`config.mk`:
```
export PLATFORM = asap7
export DESIGN_NAME = parking_allocator
export DESIGN_NICKNAME = d
export VERILOG_FILES = /design/src/rtl/parking_allocator.sv
export SDC_FILE = /design/constraint.sdc
export NUM_CORES = 1
export LEC_CHECK = 0
export BUFFER_PORTS_ARGS = -buffer_cell BUFx2_ASAP7_75t_R
export CORE_MARGIN = 1
export CORE_UTILIZATION = 60
export CORNER = TC
export CTS_BUF_LIST = BUFx8_ASAP7_75t_R
export DETAILED_ROUTE_END_ITERATION = 10
export MAX_ROUTING_LAYER = M5
export PLACE_DENSITY = 0.95
export SYNTH_ARGS = -nofsm -noshare
export SYNTH_HDL_FRONTEND = slang
export SYNTH_SLANG_ARGS = --single-unit
export TNS_END_PERCENT = 1
```
`constraint.sdc`:
```
# times in ps, capacitances in fF
create_clock -name slow_clk_1 -period 540 [get_ports slow_clk_1]
set_clock_uncertainty 20 [all_clocks]
set_input_delay 54 -clock slow_clk_1 [delete_from_list [all_inputs] [get_ports slow_clk_1]]
set_output_delay 54 -clock slow_clk_1 [all_outputs]
set_load 0.5 [all_outputs]
```
`src/rtl/parking_allocator.sv`:
```
// Four-slot parking allocator: edge-detects entry/exit sensor levels, queues
// one pending request of each kind, and drives one barrier at a time with a
// per-gate timeout that rolls back an entry allocation if the car never passes.
module parking_allocator #(
  parameter int GATE_TIMEOUT = 8
) (
  input  logic       slow_clk_1,
  input  logic       rst,
  input  logic       entry_req,
  input  logic       exit_req,
  input  logic [1:0] exit_slot,
  input  logic       gate_clear,
  output logic [3:0] occupancy,
  output logic [2:0] free_count,
  output logic       full,
  output logic [1:0] assign_slot,
  output logic       entry_gate_open,
  output logic       exit_gate_open,
  output logic       err_exit_empty
);

  typedef enum logic [1:0] {
    IDLE       = 2'd0,
    ENTRY_OPEN = 2'd1,
    EXIT_OPEN  = 2'd2
  } state_t;

  // Timer value on the last cycle a gate may stay open.
  localparam logic [3:0] TIMEOUT_LAST = 4'(GATE_TIMEOUT - 1);

  state_t     state;
  logic       entry_q;
  logic       exit_q;
  logic       pend_entry;
  logic       pend_exit;
  logic [3:0] timer;
  logic       entry_edge;
  logic       exit_edge;
  logic [1:0] free_slot;

  // Lowest-index clear bit; only meaningful when at least one bit is clear.
  function automatic logic [1:0] lowest_free(input logic [3:0] occ);
    logic [1:0] idx;
    idx = 2'd0;
    for (int i = 3; i >= 0; i--) begin
      if (!occ[i]) idx = 2'(i);
    end
    return idx;
  endfunction

  // Number of clear bits in the occupancy map.
  function automatic logic [2:0] count_free(input logic [3:0] occ);
    logic [2:0] cnt;
    cnt = 3'd0;
    for (int i = 0; i < 4; i++) begin
      cnt = cnt + {2'b00, ~occ[i]};
    end
    return cnt;
  endfunction

  assign entry_edge = entry_req & ~entry_q;
  assign exit_edge  = exit_req & ~exit_q;
  assign free_slot  = lowest_free(occupancy);
  assign free_count = count_free(occupancy);
  assign full       = (occupancy == 4'b1111);

  // Request capture, gate FSM, slot bookkeeping and registered outputs.
  always_ff @(posedge slow_clk_1 or posedge rst) begin
    if (rst) begin
      state           <= IDLE;
      entry_q         <= 1'b0;
      exit_q          <= 1'b0;
      pend_entry      <= 1'b0;
      pend_exit       <= 1'b0;
      timer           <= 4'd0;
      occupancy       <= 4'b0000;
      assign_slot     <= 2'd0;
      entry_gate_open <= 1'b0;
      exit_gate_open  <= 1'b0;
      err_exit_empty  <= 1'b0;
    end else begin
      entry_q        <= entry_req;
      exit_q         <= exit_req;
      err_exit_empty <= 1'b0;
      // Edges only set a flag; an edge while the flag is already set is lost.
      if (entry_edge) pend_entry <= 1'b1;
      if (exit_edge)  pend_exit  <= 1'b1;

      case (state)
        IDLE: begin
          // Exit is checked first so a departing car can make room.
          if (pend_exit) begin
            pend_exit <= 1'b0;
            if (occupancy[exit_slot]) begin
              occupancy[exit_slot] <= 1'b0;
              state                <= EXIT_OPEN;
              exit_gate_open       <= 1'b1;
              timer                <= 4'd0;
            end else begin
              err_exit_empty <= 1'b1;
            end
          end else if (pend_entry && !full) begin
            pend_entry             <= 1'b0;
            occupancy[free_slot]   <= 1'b1;
            assign_slot            <= free_slot;
            state                  <= ENTRY_OPEN;
            entry_gate_open        <= 1'b1;
            timer                  <= 4'd0;
          end
        end

        ENTRY_OPEN: begin
          if (gate_clear || timer == TIMEOUT_LAST) begin
            // Car never passed: hand the reserved slot back.
            if (!gate_clear) occupancy[assign_slot] <= 1'b0;
            state           <= IDLE;
            entry_gate_open <= 1'b0;
            timer           <= 4'd0;
          end else begin
            timer <= timer + 4'd1;
          end
        end

        EXIT_OPEN: begin
          if (gate_clear || timer == TIMEOUT_LAST) begin
            state          <= IDLE;
            exit_gate_open <= 1'b0;
            timer          <= 4'd0;
          end else begin
            timer <= timer + 4'd1;
          end
        end

        default: begin
          state           <= IDLE;
          entry_gate_open <= 1'b0;
          exit_gate_open  <= 1'b0;
        end
      endcase
    end
  end

endmodule

```
`asap7_excerpts/config.mk`:
```
# Some lines of asap7/config.mk
# The design's config.mk overrides what is set with ?=.
export DONT_USE_CELLS          = *x1p*_ASAP7* *xp*_ASAP7*
export DONT_USE_CELLS          += SDF* ICG*
export MIN_ROUTING_LAYER       ?= M2
export MIN_CLK_ROUTING_LAYER   ?= M4
export MAX_ROUTING_LAYER       ?= M7
```
`asap7_excerpts/tech.lef`:
```
# Some lines of asap7/lef/asap7_tech_1x_201209.lef
LAYER M2
  TYPE ROUTING ;
  DIRECTION HORIZONTAL ;
  WIDTH 0.018 ;
  PITCH 0.045 0.036 ;
END M2
LAYER M3
  TYPE ROUTING ;
  DIRECTION VERTICAL ;
  PITCH 0.036 ;
  WIDTH 0.018 ;
END M3
LAYER M4
  TYPE ROUTING ;
  DIRECTION HORIZONTAL ;
  PITCH 0.048 ;
  WIDTH 0.024 ;
END M4
LAYER M5
  TYPE ROUTING ;
  DIRECTION VERTICAL ;
  PITCH 0.048 ;
  WIDTH 0.024 ;
END M5
LAYER M6
  TYPE ROUTING ;
  DIRECTION HORIZONTAL ;
  PITCH 0.064 ;
  WIDTH 0.032 ;
END M6
LAYER M7
  TYPE ROUTING ;
  DIRECTION VERTICAL ;
  PITCH 0.064 ;
  WIDTH 0.032 ;
  TYPE ROUTING ;
  DIRECTION VERTICAL ;
END M7
# Some lines of asap7/lef/asap7sc7p5t_28_R_1x_220121a.lef
SITE asap7sc7p5t
  CLASS CORE ;
  SIZE 0.054 BY 0.270 ;
END asap7sc7p5t
```
`asap7_excerpts/setRC.tcl`:
```
# Some lines of asap7/setRC.tcl
# Resistance in kohm and capacitance in fF, per um of wire. Final timing uses extracted values instead.
set_layer_rc -layer M2 -resistance 4.62311E-02 -capacitance 1.84542E-01
set_layer_rc -layer M3 -resistance 3.63251E-02 -capacitance 1.53955E-01
set_layer_rc -layer M4 -resistance 2.03083E-02 -capacitance 1.89434E-01
set_layer_rc -layer M5 -resistance 1.93005E-02 -capacitance 1.71593E-01
set_layer_rc -layer M6 -resistance 1.18619E-02 -capacitance 1.76146E-01
set_layer_rc -layer M7 -resistance 1.25311E-02 -capacitance 1.47030E-01
set_wire_rc -signal -resistance 3.23151E-02 -capacitance 1.73323E-01
set_wire_rc -clock -resistance 5.13971E-02 -capacitance 1.44549E-01
```
`asap7_excerpts/cells.lib`:
```
/* Excerpt of the cell library that the flow read, with its values unchanged. Cells: for some kinds
   of gate, the type with the most total area after synthesis of the first run. Some cells of the
   worst setup path after synthesis of the first run are included. Delay tables are given for some
   arcs of that path. The other tables are samples, cut to their first index points. Units and
   nominal conditions, the same in each file, are given once. Everything else is left out. */
/* asap7/lib/NLDM/asap7sc7p5t_INVBUF_RVT_TT_nldm_220122.lib.gz */
library (asap7sc7p5t_INVBUF_RVT_TT_nldm_211120) {
  delay_model : table_lookup;
  capacitive_load_unit (1,ff);
  leakage_power_unit : "1pW";
  time_unit : "1ps";
  voltage_unit : "1V";
  nom_temperature : 25;
  nom_voltage : 0.7;
  operating_conditions (PVT_0P7V_25C) {
    process : 1;
    temperature : 25;
    voltage : 0.7;
  }
  power_lut_template (power_template_7x7_x1) {
    variable_1 : input_transition_time;
    variable_2 : total_output_net_capacitance;
  }
  cell (INVx1_ASAP7_75t_R) {
    area : 0.04374;
    leakage_power () {
      value : 51.1588;
    }
    pin (Y) {
      direction : output;
      function : "!A";
      max_capacitance : 46.08;
      internal_power () {
        related_pin : "A";
        rise_power (power_template_7x7_x1) {
          index_1 ("5, 10, 20");
          index_2 ("0.72, 1.44, 2.88");
          values ( \
            "0.121576, 0.124757, 0.126906", \
            "0.116237, 0.119238, 0.120157", \
            "0.114365, 0.116262, 0.120033" \
          );
        }
      }
    }
    pin (A) {
      direction : input;
      capacitance : 0.619928;
    }
  }
}
/* asap7/lib/NLDM/asap7sc7p5t_SEQ_RVT_TT_nldm_220123.lib */
library (asap7sc7p5t_SEQ_RVT_TT_nldm_220123) {
  power_lut_template (passive_power_template_7x1) {
    variable_1 : input_transition_time;
  }
  cell (DFFASRHQNx1_ASAP7_75t_R) {
    area : 0.37908;
    leakage_power () {
      value : 288.555;
    }
    pin (QN) {
      direction : output;
      function : "IQN";
      max_capacitance : 46.08;
    }
    pin (CLK) {
      direction : input;
      capacitance : 0.462899;
      internal_power () {
        when : "(!D * !RESETN * !SETN * !QN)";
        rise_power (passive_power_template_7x1) {
          index_1 ("5, 10, 20");
          values ( \
            "0.267014, 0.264108, 0.259228" \
          );
        }
      }
    }
    pin (D) {
      direction : input;
      capacitance : 0.561679;
    }
    pin (RESETN) {
      direction : input;
      capacitance : 0.73979;
    }
    pin (SETN) {
      direction : input;
      capacitance : 1.07945;
    }
    ff (IQN,IQNN) {
      clear : "!SETN";
      clocked_on : "CLK";
      next_state : "!D";
      preset : "!RESETN";
    }
  }
}
/* asap7/lib/NLDM/asap7sc7p5t_SIMPLE_RVT_TT_nldm_211120.lib.gz */
library (asap7sc7p5t_SIMPLE_RVT_TT_nldm_211120) {
  lu_table_template (delay_template_7x7_x1) {
    variable_1 : input_net_transition;
    variable_2 : total_output_net_capacitance;
  }
  cell (AND3x1_ASAP7_75t_R) {
    area : 0.08748;
    leakage_power () {
      value : 100.76;
    }
    pin (Y) {
      direction : output;
      function : "(A * B * C)";
      max_capacitance : 46.08;
    }
    pin (A) {
      direction : input;
      capacitance : 0.589755;
    }
    pin (B) {
      direction : input;
      capacitance : 0.553015;
    }
    pin (C) {
      direction : input;
      capacitance : 0.55229;
    }
  }
  cell (FAx1_ASAP7_75t_R) {
    area : 0.20412;
    pin (CON) {
      direction : output;
      function : "(!A * !B) + (!A * !CI) + (!B * !CI)";
      max_capacitance : 46.08;
    }
    pin (SN) {
      direction : output;
      function : "(A * B * !CI) + (A * !B * CI) + (!A * B * CI) + (!A * !B * !CI)";
      max_capacitance : 46.08;
      timing () {
        related_pin : "A";
        timing_sense : non_unate;
        timing_type : combinational;
        cell_fall (delay_template_7x7_x1) {
          index_1 ("5, 10, 20, 40, 80, 160, 320");
          index_2 ("0.72, 1.44, 2.88, 5.76, 11.52, 23.04, 46.08");
          values ( \
            "37.6963, 51.3093, 78.3153, 132.082, 239.667, 454.562, 884.123", \
            "39.3548, 52.9734, 79.995, 133.815, 240.946, 456.238, 885.907", \
            "42.1307, 55.8425, 82.9065, 136.755, 244.419, 459.025, 888.839", \
            "47.0917, 61.0362, 88.2461, 142.136, 249.527, 464.648, 894.369", \
            "55.6047, 70.3093, 98.3887, 152.604, 260.306, 474.938, 904.878", \
            "67.7653, 84.6533, 115.676, 172.79, 281.678, 496.243, 925.904", \
            "84.3929, 104.556, 141.272, 205.153, 319.879, 538.53, 966.149" \
          );
        }
      }
    }
    pin (A) {
      direction : input;
      capacitance : 1.82696;
    }
    pin (B) {
      direction : input;
      capacitance : 1.99671;
    }
    pin (CI) {
      direction : input;
      capacitance : 1.49446;
    }
  }
  cell (NAND2x1_ASAP7_75t_R) {
    area : 0.08748;
    pin (Y) {
      direction : output;
      function : "(!A) + (!B)";
      max_capacitance : 46.08;
      timing () {
        related_pin : "B";
        timing_sense : negative_unate;
        timing_type : combinational;
        cell_rise (delay_template_7x7_x1) {
          index_1 ("5, 10, 20, 40, 80, 160, 320");
          index_2 ("0.72, 1.44, 2.88, 5.76, 11.52, 23.04, 46.08");
          values ( \
            "8.419, 11.4826, 17.3441, 28.825, 51.5979, 97.0323, 187.847", \
            "10.162, 13.1686, 19.0423, 30.5922, 53.3917, 98.8044, 189.635", \
            "13.3084, 16.7799, 22.6515, 34.1504, 57.0868, 102.469, 193.251", \
            "17.7759, 22.5123, 29.8862, 41.8162, 64.6018, 110.272, 200.694", \
            "24.1527, 30.6965, 40.686, 55.8825, 79.3889, 124.63, 215.237", \
            "33.4962, 42.2914, 56.0224, 77.1194, 108.249, 155.287, 246.146", \
            "47.5216, 58.9688, 78.0247, 106.629, 149.89, 212.137, 307.112" \
          );
        }
      }
    }
    pin (A) {
      direction : input;
      capacitance : 0.990183;
    }
    pin (B) {
      direction : input;
      capacitance : 0.990331;
    }
  }
}
```
Yosys cells after proc, flatten, opt, wreduce, memory -nomap -nowiden. Cells that the tools add are included.

Input bits: 7. Output and inout bits: 13. Bits in registers: 19. Logic and storage cells: 112.

Bitwise operators: 16. Reduce and logical (&&, ||, !) cells: 16. Magnitude comparators: 6. Equal/unequal tests: 14. $add $sub $neg: 4. Mux-type cells: 45.

Operators with widths (count): two-way mux 4 bit (9); two-way mux 1 bit (19); two-way mux 2 bit (8); case mux 4 bit (2 select lines) (2); inequality test 2 bit, second input constant (7); less-than comparator 2 x 3 -> 1 bit, second input constant (3); NOT 1 bit (9); AND reduction 3 bit (3); AND 4 bit (2); NOT 4 bit (2); AND reduction 4 bit (2); demux 1 bit (select 2 bit) (3); >= comparator 2 x 1 -> 1 bit, second input constant (3); inequality test 3 bit, second input constant (2); case mux 1 bit (3 select lines) (2); AND reduction 5 bit (1); adder 4 x 1 -> 4 bit, second input constant (1); == test 4 x 3 -> 1 bit, second input constant (1); == test 4 bit, second input constant (1); logical AND 1 bit (4); bitwise OR 4 bit (1); case mux 2 bit (2 select lines) (1); nonzero test 2 bit (2); adder 2 x 1 -> 3 bit (1); 11 further kinds (12).

Longest topological paths before layout. Gate-level depths: netlist of the first run.

Word-level depth: 12. Depth in mapped cells: 7. Mapped depth without buffers: 6.

Worst setup path before layout of the first run. OpenSTA, ideal clock, no wires.

Path type: reg2out. Start: register occupancy[0]. End: output free_count[1]. Required time: 466.0 ps. Path buffers: 0. Arrival: 245.5 ps. Path slack: 220.5 ps. Cell stages (with the launch flop): 5. Cells stage by stage: DFFASRHQNx1 INVx1 FAx1 NAND2x1 XNOR2x2.

Longest elaborated chain between the ends: 4.

RTL lines: start, declared (line 13) `output logic [3:0] occupancy,`; start signal, assigned (line 76) `occupancy <= 4'b0000;`; start signal, assigned by index (line 95) `occupancy[exit_slot] <= 1'b0;`; start signal, assigned by index (line 104) `occupancy[free_slot] <= 1'b1;`; NOT 1 bit (line 56) `cnt = cnt + {2'b00, ~occ[i]};`; adder 1 x 1 -> 2 bit (line 56); adder 2 x 1 -> 3 bit (line 56); adder 3 x 1 -> 3 bit (line 56); end, declared (line 14) `output logic [2:0] free_count,`.

Every way passes these cells.

Worst setup path after layout of the first run. Ends and elaborated chain as after synthesis.

The excerpt's cells in the synthesized netlist of the first run.
Cells by type: DFFASRHQNx1 (count 19, area of all instances 7.203 sq um); INVx1 (count 22, area of all instances 0.962 sq um); AND3x1 (count 10, area of all instances 0.875 sq um); NAND2x1 (count 8, area of all instances 0.700 sq um); FAx1 (count 1, area of all instances 0.204 sq um); types not in the excerpt (24) (count 71, area of all instances 7.684 sq um); total (count 131, area of all instances 17.627 sq um).

Worst setup path after synthesis of the first run, arc by arc. OpenSTA, ideal clock, no wires.

Path type: reg2out. Clock arrival at the launching flip-flop: 0.0 ps.

Arc by arc: DFFASRHQNx1 (timing arc CLK -> QN, edges rise -> fall, slew at the input 0.0 ps, fanout 6, load capacitance 4.41 fF, cell delay 72.6 ps); INVx1 (timing arc A -> Y, edges fall -> rise, slew at the input 47.9 ps, fanout 4, load capacitance 3.43 fF, cell delay 32.7 ps); FAx1 (timing arc A -> SN, edges rise -> fall, slew at the input 40.3 ps, fanout 3, load capacitance 2.50 fF, cell delay 81.1 ps); NAND2x1 (timing arc B -> Y, edges fall -> rise, slew at the input 58.7 ps, fanout 1, load capacitance 0.94 fF, cell delay 22.5 ps); XNOR2x2 (timing arc B -> Y, edges rise -> fall, slew at the input 24.3 ps, fanout 1, load capacitance 0.50 fF, cell delay 36.7 ps).

Arrival: 245.5 ps. Required time: 466.0 ps. Path slack: 220.5 ps.

==> metrics.cfg, run 1 <==
[clock_network]
cts-buffers-inserted=3
cts_resized=0
cts-root-buf=BUFx8
postCtsSetupBuffers=0
hold_buffers=2
clock_latency_ps=45
cts_max_level=1
cts.path.max_buffers=2
cts_num_sinks=19
cts_tree=done
path_clk_slew_ps=16

[yosys]
avgSynthCellArea_sq_um=0.135
syn_area_sq_um=17.6
synthCells=131
synth-seq-cells=19
async_reset_ff_frac=1.00
yosysSeqAreaShare=0.409
synth_cell_types=29
yosysWarnings=1
ys.flop_type=DFFASRHQNx1

[job]
drv_cap=0

[worst_hold_path]
whs_path_depth=2
min_path_type=primary input to register

[routing]
drt_iter0_markers=66
vias=1403
routed_via_density=6.75
drc_errors=0
drtAntennaViolNets=0
wl_per_cell_um=1.80
first_pass_iters=2
drt_wl_total_um=374

[finish]
fin_area_sq_um=21.3
nets=179
area_growth_pct=20.7
final_cell_mix=INVx1 (22), BUFx2 (21), DFFASRHQNx1 (19), TIEHIx1 (19)
diodes=0
fillCellCount=126
final_common_cell=INVx1
drive_gt1_frac=0.288

[timing]
max_slew_margin=0.524
worst_pin_slew_ps=152
fin_setup_tns_ps=0
worst_slack_ps=131
grt_setup_unrepaired=no
max_freq_mhz=2450
period_share=0.757
finalMaxSlewViolations=0
finalHoldViolCount=0
period_needed_ps=409
setup_viol=0

[power_and_ir_drop]
vdd_drop_max_mv=5.68
switching_share=0.424
leakage_nw=14.4
pwr-share-comb=0.561
intPower_w=0.000141
powerDensity_nw_per_um2=11500
p_sw_w=0.000104
pwr-share-seq=0.302
clock_power_share=0.137

[floorplanning]
io_pins=20
dieArea_sq_um=55.1
core_sq_um=27.4
dieHeight_um=7.42
num_rows=19
fp.dieW_um=7.42
initial_core_util=0.643

[grt]
track_usage=0.108
grt_max_degree=20
grt_pass1_wl_um=608
gr-total-overflow=0
grt_pass1_vias=1292

[setup_path]
worstPathRequired_ps=466
crit_type=register to primary output
end_kind=primary output
cp_max_fo=6
arrival_ps=335
reg2reg_depth=5
start_kind=register

[placed_design]
numPortBuffers=19
dp_slack_ps=181
post_dp_cell_area_sq_um=20.5
hpwl_um=278
gp_congestion=0.573

[run_status]
outcome=completed

-- cells by family (layout without fill, tap and decap cells) --
kind of cell,after synthesis,after routing,share of synthesized area
other cells,1,19,0.00248
fa+ha+maj,1,1,0.0116
buf+inv,26,47,0.0753
flops,19,19,0.409
xor+xnor,3,3,0.0273
simple gates,47,47,0.242
compound gates,34,34,0.232
-- synthesized netlist by cell type, types with 2 or more instances --
library cell  number  area (sq um)
BUFx2              3         0.219
OA211x2            4         0.467
OAI21x1            3         0.350
XOR2x2             2         0.321
AND3x1            10         0.875
OR2x2              4         0.350
OR3x1              4         0.350
OA21x2             3         0.306
OR4x1              6         0.612
AND4x1             3         0.306
DFFASRHQNx1       19          7.20
AO211x2            2         0.467
NAND2x1            8         0.700
AOI21x1            4         0.467
NOR2x1             4         0.350
INVx1             22         0.962
AND2x2             7         0.612
AO32x1             3         0.350
AO21x1            10         0.875
-- final cells by class --
type                       instances  area [sq um]  area share
sequential                        19          7.20       0.339
multi-input combinational         85          9.05       0.426
tap                               38          1.11      0.0521
clock inverter                     1        0.0583     0.00274
inverter                          22         0.962      0.0452
tie                               19         0.831      0.0391
timing repair buffer              21          1.53      0.0720
clock buffer                       3         0.525      0.0247
-- path summary, 6_finish.rpt --
kind / slack [ps] / start / to
min in group asynchronous: 23 / rst / exit_gate_open
setup / recovery: 131 / occupancy[0] / free_count[1]
hold / removal: 8 / entry_req / entry_q
hold reg to reg: 36 / timer[3] / timer[3]
max in group asynchronous: 448 / rst / assign_slot[0]
setup reg to reg: 199 / state[0] / timer[2]
-- sequential cells by signal, indices dropped and copies added, names as in the netlist --
| signal | cells |
|---|---|
| pend_exit | 1 |
| exit_q | 1 |
| timer | 4 |
| entry_q | 1 |
| occupancy | 4 |
| exit_gate_open | 1 |
| pend_entry | 1 |
| err_exit_empty | 1 |
| entry_gate_open | 1 |
| assign_slot | 2 |
| state | 2 |
-- layer usage --
metal	GRT usage	routed length, um
M2	0.182	114
M3	0.180	200
M4	0.0203	44
M5	0.0214	15
M6	-	0
M7	-	0
-- power groups by stage --
stage	clock network (W)	logic [W]	registers [W]
after floorplan	0	0.000120	0.0000647
after global placement	0	0.000131	0.0000731
after detailed placement	0	0.000135	0.0000741
after CTS	0.0000333	0.000136	0.0000735
after global routing	0.0000346	0.000143	0.0000749
final	0.0000337	0.000138	0.0000740
-- per-stage QoR --
stage	total power, W	utilization	instances	hold slack (ps)
after floorplan	0.000185	-	149	23.6
after global placement	0.000204	0.749	202	34.9
after detailed placement	0.000209	0.749	202	36.2
after CTS	0.000243	0.776	208	8.38
after global routing	0.000253	0.776	208	8.56
final	0.000245	0.776	208	7.89
-- worst max-delay path, cell delays in order, from the launching register on --
cell and delay (ps):
DFFASRHQNx1 79, INVx1 36, FAx1 90, NAND2x1 28
XNOR2x2 38, BUFx2 18
Power figures use the tool's default switching activity.
==> inputs of run 2 (changes only) <==
--- a/config.mk
+++ b/config.mk
@@ -5,6 +5,7 @@
 export SDC_FILE = /design/constraint.sdc
 export NUM_CORES = 1
 export LEC_CHECK = 0
+export ABC_AREA = 1
 export BUFFER_PORTS_ARGS = -buffer_cell BUFx2_ASAP7_75t_R
 export CORE_MARGIN = 1
 export CORE_UTILIZATION = 60
@@ -12,7 +13,7 @@
 export CTS_BUF_LIST = BUFx8_ASAP7_75t_R
 export DETAILED_ROUTE_END_ITERATION = 10
 export MAX_ROUTING_LAYER = M5
-export PLACE_DENSITY = 0.95
+export PLACE_DENSITY = 0.94
 export SYNTH_ARGS = -nofsm -noshare
 export SYNTH_HDL_FRONTEND = slang
 export SYNTH_SLANG_ARGS = --single-unit
==> constraint.sdc (replaced) <==
# times in ps, capacitances in fF
create_clock -name slow_clk_1 -period 400 [get_ports slow_clk_1]
set_clock_uncertainty 20 [all_clocks]
set_input_delay 40 -clock slow_clk_1 [delete_from_list [all_inputs] [get_ports slow_clk_1]]
set_output_delay 40 -clock slow_clk_1 [all_outputs]
set_load 0.5 [all_outputs]
==> run 2 against run 1 <==
Net effect:
- register-to-register slack worse by 100 ps
- hold slack gained 3.9 ps
- sequential share of layout area fell by 4.2 points
==> metrics.cfg, run 2 <==
[run_status]
outcome=completed

[floorplanning]
dieArea_sq_um=63.6
dieHeight_um=7.97
core_sq_um=33.7
num_rows=21
initial_core_util=0.636
io_pins=20
fp.dieW_um=7.97

[clock_network]
path_clk_slew_ps=15
cts_tree=done
postCtsSetupBuffers=0
clock_latency_ps=45
cts.path.max_buffers=2
cts-buffers-inserted=3
cts_resized=0
hold_buffers=4
cts-root-buf=BUFx8
cts_num_sinks=19
cts_max_level=1

[finish]
final_common_cell=BUFx2
diodes=0
fillCellCount=167
top_regs=occupancy (4), timer (4)
regArea_sq_um=7.20
drive_gt1_frac=0.250
area_growth_pct=13.5
multi_input_area_sq_um=11.3
final_cell_mix=BUFx2 (23), NOR2x1 (22), NAND2x1 (21)
nets=209

[timing]
max_slew_margin=0.493
max_freq_mhz=2630
finalHoldViolCount=0
period_needed_ps=381
period_share=0.952
grt_setup_unrepaired=no
fin_setup_tns_ps=0
worst_slack_ps=19.2
finalMaxSlewViolations=0
setup_viol=0
worst_pin_slew_ps=162

[setup_path]
cp_top_family=flip-flops
crit_slowest_cell=DFFASRHQNx1
cp_max_fo=6
path_cells=INVx2 > FAx1 > NAND2x1 > XOR2x2 > BUFx2
start_kind=register
arrival_ps=321
crit_buf_inv=2
crit_type=register to primary output
critical_path.max_stage_delay_ps=82
worstPathRequired_ps=340
end_kind=primary output

[grt]
gr-total-overflow=0
grt_max_degree=20
track_usage=0.0971
grt_pass1_vias=1328
grt_pass1_wl_um=591

[routing]
drt_wl_total_um=360
vias=1427
first_pass_iters=2
wl_per_cell_um=1.49
routed_via_density=5.90
drt_iter0_markers=30
drtAntennaViolNets=0
drc_errors=0

[yosys]
synthAdderAreaFrac=0.00953
async_reset_ff_frac=1.00
synth_common_cells=NOR2x1 (22), NAND2x1 (21), OAI21x1 (20)
synth_comb_area_leader=simple AND/OR/NAND/NOR gates
ys.flop_type=DFFASRHQNx1
yosysTopAreaCellShare=0.336
synthCells=162
yosys.area_share.simple=0.303
yosysSeqAreaShare=0.336
synth.area.top_cells=DFFASRHQNx1 (34%), OAI21x1 (11%), NOR2x1 (9.0%)
synth-compound-area-share=0.201
avgSynthCellArea_sq_um=0.132
syn_area_sq_um=21.4
yosysTopAreaCell=DFFASRHQNx1
yosysWarnings=1
yosysMostFrequentCell=NOR2x1
synth_cell_types=24
synth-seq-cells=19
synth_xor_area_frac=0.0150

[job]
drv_cap=0

[power_and_ir_drop]
powerDensity_nw_per_um2=15900
vdd_drop_max_mv=4.29
leakage_nw=16.2

[placed_design]
numPortBuffers=19
dp_slack_ps=71.7
gp_congestion=0.547
hpwl_um=280

[worst_hold_path]
min_path_type=primary input to register

## run 2: cell count changes after synthesis, moves of 5 or more
cell / delta
OAI21x1: +17
NAND2x1: +13
INVx1: -5
NOR2x1: +18
NAND3x1: +5
AND3x1: -9
AOI21x1: +6
INVx2: +8
## run 2: area by class of cell
class / count / share of cell area
clock buffers: 3 / 0.0216
clock inverters: 1 / 0.00240
inverters: 26 / 0.0576
multi-input cells: 108 / 0.465
flip-flops and latches: 19 / 0.296
well taps: 42 / 0.0504
tie cells: 19 / 0.0342
repair buffers: 24 / 0.0725
## run 2: report_power, final
group	internal [W]	total, W	switching [W]
clock network	0.0000262	0.0000447	0.0000186
logic	0.0000955	0.000236	0.000141
registers	0.0000755	0.000106	0.0000302
## run 2: worst min-delay path, delay by kind of cell
| kind | cells | cell delay (ps) |
|---|---|---|
| buf+inv | 3 | 50 |
## run 2: cells by family (layout without fill, tap and decap cells)
| kind of cell | after synthesis | after routing |
|---|---|---|
| and+or+nand+nor | 66 | 66 |
| AOI/OAI and AO/OA | 39 | 39 |
| buffers and inverters | 34 | 54 |
| DFF | 19 | 19 |
| xor gates and xnor gates | 2 | 2 |
| adders and majority gates | 1 | 1 |
| other | 1 | 19 |
## run 2: through the flow
| step | power, W | std cells | cell area, sq um | hold WS, ps | util |
|---|---|---|---|---|---|
| detailed placement | 0.000341 | 234 | 23.4 | 26.8 | 0.696 |
| finish | 0.000387 | 242 | 24.3 | 11.8 | 0.722 |
| global route | 0.000400 | 242 | 24.3 | 11.3 | 0.722 |
| global placement | 0.000336 | 234 | 23.4 | 26.6 | 0.696 |
| floorplan | 0.000317 | 180 | 22.2 | 9.62 | - |
| CTS | 0.000387 | 242 | 24.3 | 11.5 | 0.722 |
## run 2: worst paths after layout
path | slack [ps] | cells after the start | to | from
max | 19 | 5 | free_count[1] | occupancy[1]
min | 12 | 3 | entry_q | entry_req
max reg2reg | 99 | 6 | timer[0] | occupancy[2]
min reg2reg | 38 | 1 | timer[3] | timer[3]
max in group asynchronous | 319 | 2 | pend_exit | rst
min in group asynchronous | 13 | 2 | timer[1] | rst
## run 2: layer usage
metal | global-route usage | wire [um] | vias to the layer above
M7 | - | 0 | -
M5 | 0.0216 | 10 | 0
M6 | - | 0 | 0
M1 | - | - | 561
M2 | 0.172 | 138 | 785
M3 | 0.154 | 185 | 69
M4 | 0.0150 | 26 | 12
==> inputs of run 3 (changes only) <==
--- a/config.mk
+++ b/config.mk
@@ -14,6 +14,7 @@
 export DETAILED_ROUTE_END_ITERATION = 10
 export MAX_ROUTING_LAYER = M5
 export PLACE_DENSITY = 0.94
+export SETUP_SLACK_MARGIN = 20.0
 export SYNTH_ARGS = -nofsm -noshare
 export SYNTH_HDL_FRONTEND = slang
 export SYNTH_SLANG_ARGS = --single-unit
==> run 3 against run 2 <==
Net effect:
- worst setup slack gained 20 ps
- utilization grew 0.26 points
- maximum frequency grew 5.6%
- critical path depth grew 1
- first-iteration DRC count grew 3.3%
- cell count grew 0.41%
- sequential cell count is the same
- sequential power is essentially flat
- clock power is essentially flat
- global-route usage is the same
- non-clock buffer count grew 1
==> metrics.cfg, run 3 (synthesized netlist as in run 2, its figures left out) <==
[run_status]
outcome=completed

[power_and_ir_drop]
powerDensity_nw_per_um2=16000
switching_share=0.486
intPower_w=0.000201
pwr-share-seq=0.270
vdd_drop_max_mv=4.28
p_sw_w=0.000190
leakage_nw=16.3
pwr-share-comb=0.615
clock_power_share=0.114

[routing]
drt_iter0_markers=31
wl_m3_um=182
drtAntennaViolNets=0
m4_length_um=30
drc_errors=0
wl_m2_um=135
drt_wl_total_um=359
wl_per_cell_um=1.48
vias=1444
first_pass_iters=3
routed_via_density=5.94

[clock_network]
cts_num_sinks=19
clock_latency_ps=45
cts_resized=0
cts_max_level=1
cts-buffers-inserted=3
path_clk_slew_ps=15
cts.path.max_buffers=2
cts_tree=done
cts-root-buf=BUFx8

[placed_design]
hpwl_um=280
numPortBuffers=19
dpl.cell_count=234
gp_congestion=0.547

[timing]
fin_setup_tns_ps=0
finalMaxSlewViolations=0
max_slew_margin=0.493
period_needed_ps=361
period_share=0.902
worst_pin_slew_ps=162
grt_setup_unrepaired=no
setup_viol=0
max_freq_mhz=2770
finalHoldViolCount=0

[finish]
diodes=0
area_growth_pct=14.0
stdcell_count=243
final_cell_mix=BUFx2 (23), NOR2x1 (22), NAND2x1 (21)
fillCellCount=167
nets=210
drive_gt1_frac=0.254
top_regs=occupancy (4), timer (4)
final_common_cell=BUFx2

[worst_hold_path]
whs_path_depth=3
min_path_type=primary input to register

[floorplanning]
io_pins=20
num_rows=21
initial_core_util=0.636
dieArea_sq_um=63.6
dieHeight_um=7.97
core_sq_um=33.7
fp.dieW_um=7.97

[setup_path]
start_kind=register
worstPathRequired_ps=340
end_kind=primary output
reg2reg_depth=6
cp_max_fo=6
crit_type=register to primary output
arrival_ps=301

[grt]
grt_max_degree=20
grt_pass1_vias=1328
gr-total-overflow=0
track_usage=0.0971
grt_pass1_wl_um=591

[job]
drv_cap=0

## run 3: metrics by stage
step / area [sq um] / utilization / hold slack, ps / setup WS [ps] / power (W)
floorplan: 22.2 / - / 9.62 / 109 / 0.000317
global placement: 23.4 / 0.696 / 26.6 / 80.4 / 0.000336
detailed placement: 23.4 / 0.696 / 26.8 / 71.7 / 0.000341
CTS: 24.3 / 0.722 / 11.5 / 22.1 / 0.000387
global route: 24.4 / 0.725 / 11.3 / 35.2 / 0.000405
finish: 24.4 / 0.725 / 11.5 / 39.3 / 0.000391
## run 3: cell type report
| class | instances | area, sq um | area share |
|---|---|---|---|
| inverters | 26 | 1.40 | 0.0573 |
| repair buffers | 25 | 1.85 | 0.0759 |
| clock inverters | 1 | 0.0583 | 0.00239 |
| well taps | 42 | 1.22 | 0.0502 |
| tie cells | 19 | 0.831 | 0.0341 |
| flip-flops and latches | 19 | 7.20 | 0.295 |
| multi-input cells | 108 | 11.3 | 0.464 |
| clock buffers | 3 | 0.525 | 0.0215 |
## run 3: final timing paths
check,startpoint,endpoint,slack [ps]
max in group asynchronous,rst,pend_exit,319
worst min register to register,timer[3],timer[3],38
worst max-delay path,occupancy[1],free_count[1],39
worst min-delay path,entry_req,entry_q,12
min in group asynchronous,rst,timer[1],13
worst max register to register,occupancy[2],timer[0],100
## run 3: repair_timing
action,4_1_cts,5_1_grt
hold buffers,4,0
setup buffers,0,1
setup endpoints to repair,0,1
endpoints found under the hold margin,2,0
## run 3: power groups by stage
stage | Sequential [W] | Combinational [W] | Clock (W)
2_1_floorplan | 0.0000931 | 0.000224 | 0
3_3_place_gp | 0.000105 | 0.000231 | 0
3_5_place_dp | 0.000107 | 0.000234 | 0
4_1_cts | 0.000106 | 0.000236 | 0.0000455
5_1_grt | 0.000107 | 0.000250 | 0.0000473
6_report | 0.000106 | 0.000240 | 0.0000446
## run 3: metal layers
layer  vias to the layer above  share of wire  GRT usage
M1                         564              -          -
M2                         792           0.38      0.172
M6                           0              0          -
M7                           -              0          -
M4                          12          0.084     0.0150
M3                          76           0.51      0.154
M5                           0          0.028     0.0216
## run 3: worst max-delay path, cell delays in order, from the launching register on
cell	delay, ps
DFFASRHQNx1	82
INVx2	34
FAx1	47
BUFx3	26
NAND2x1	15
XOR2x2	33
BUFx2	18
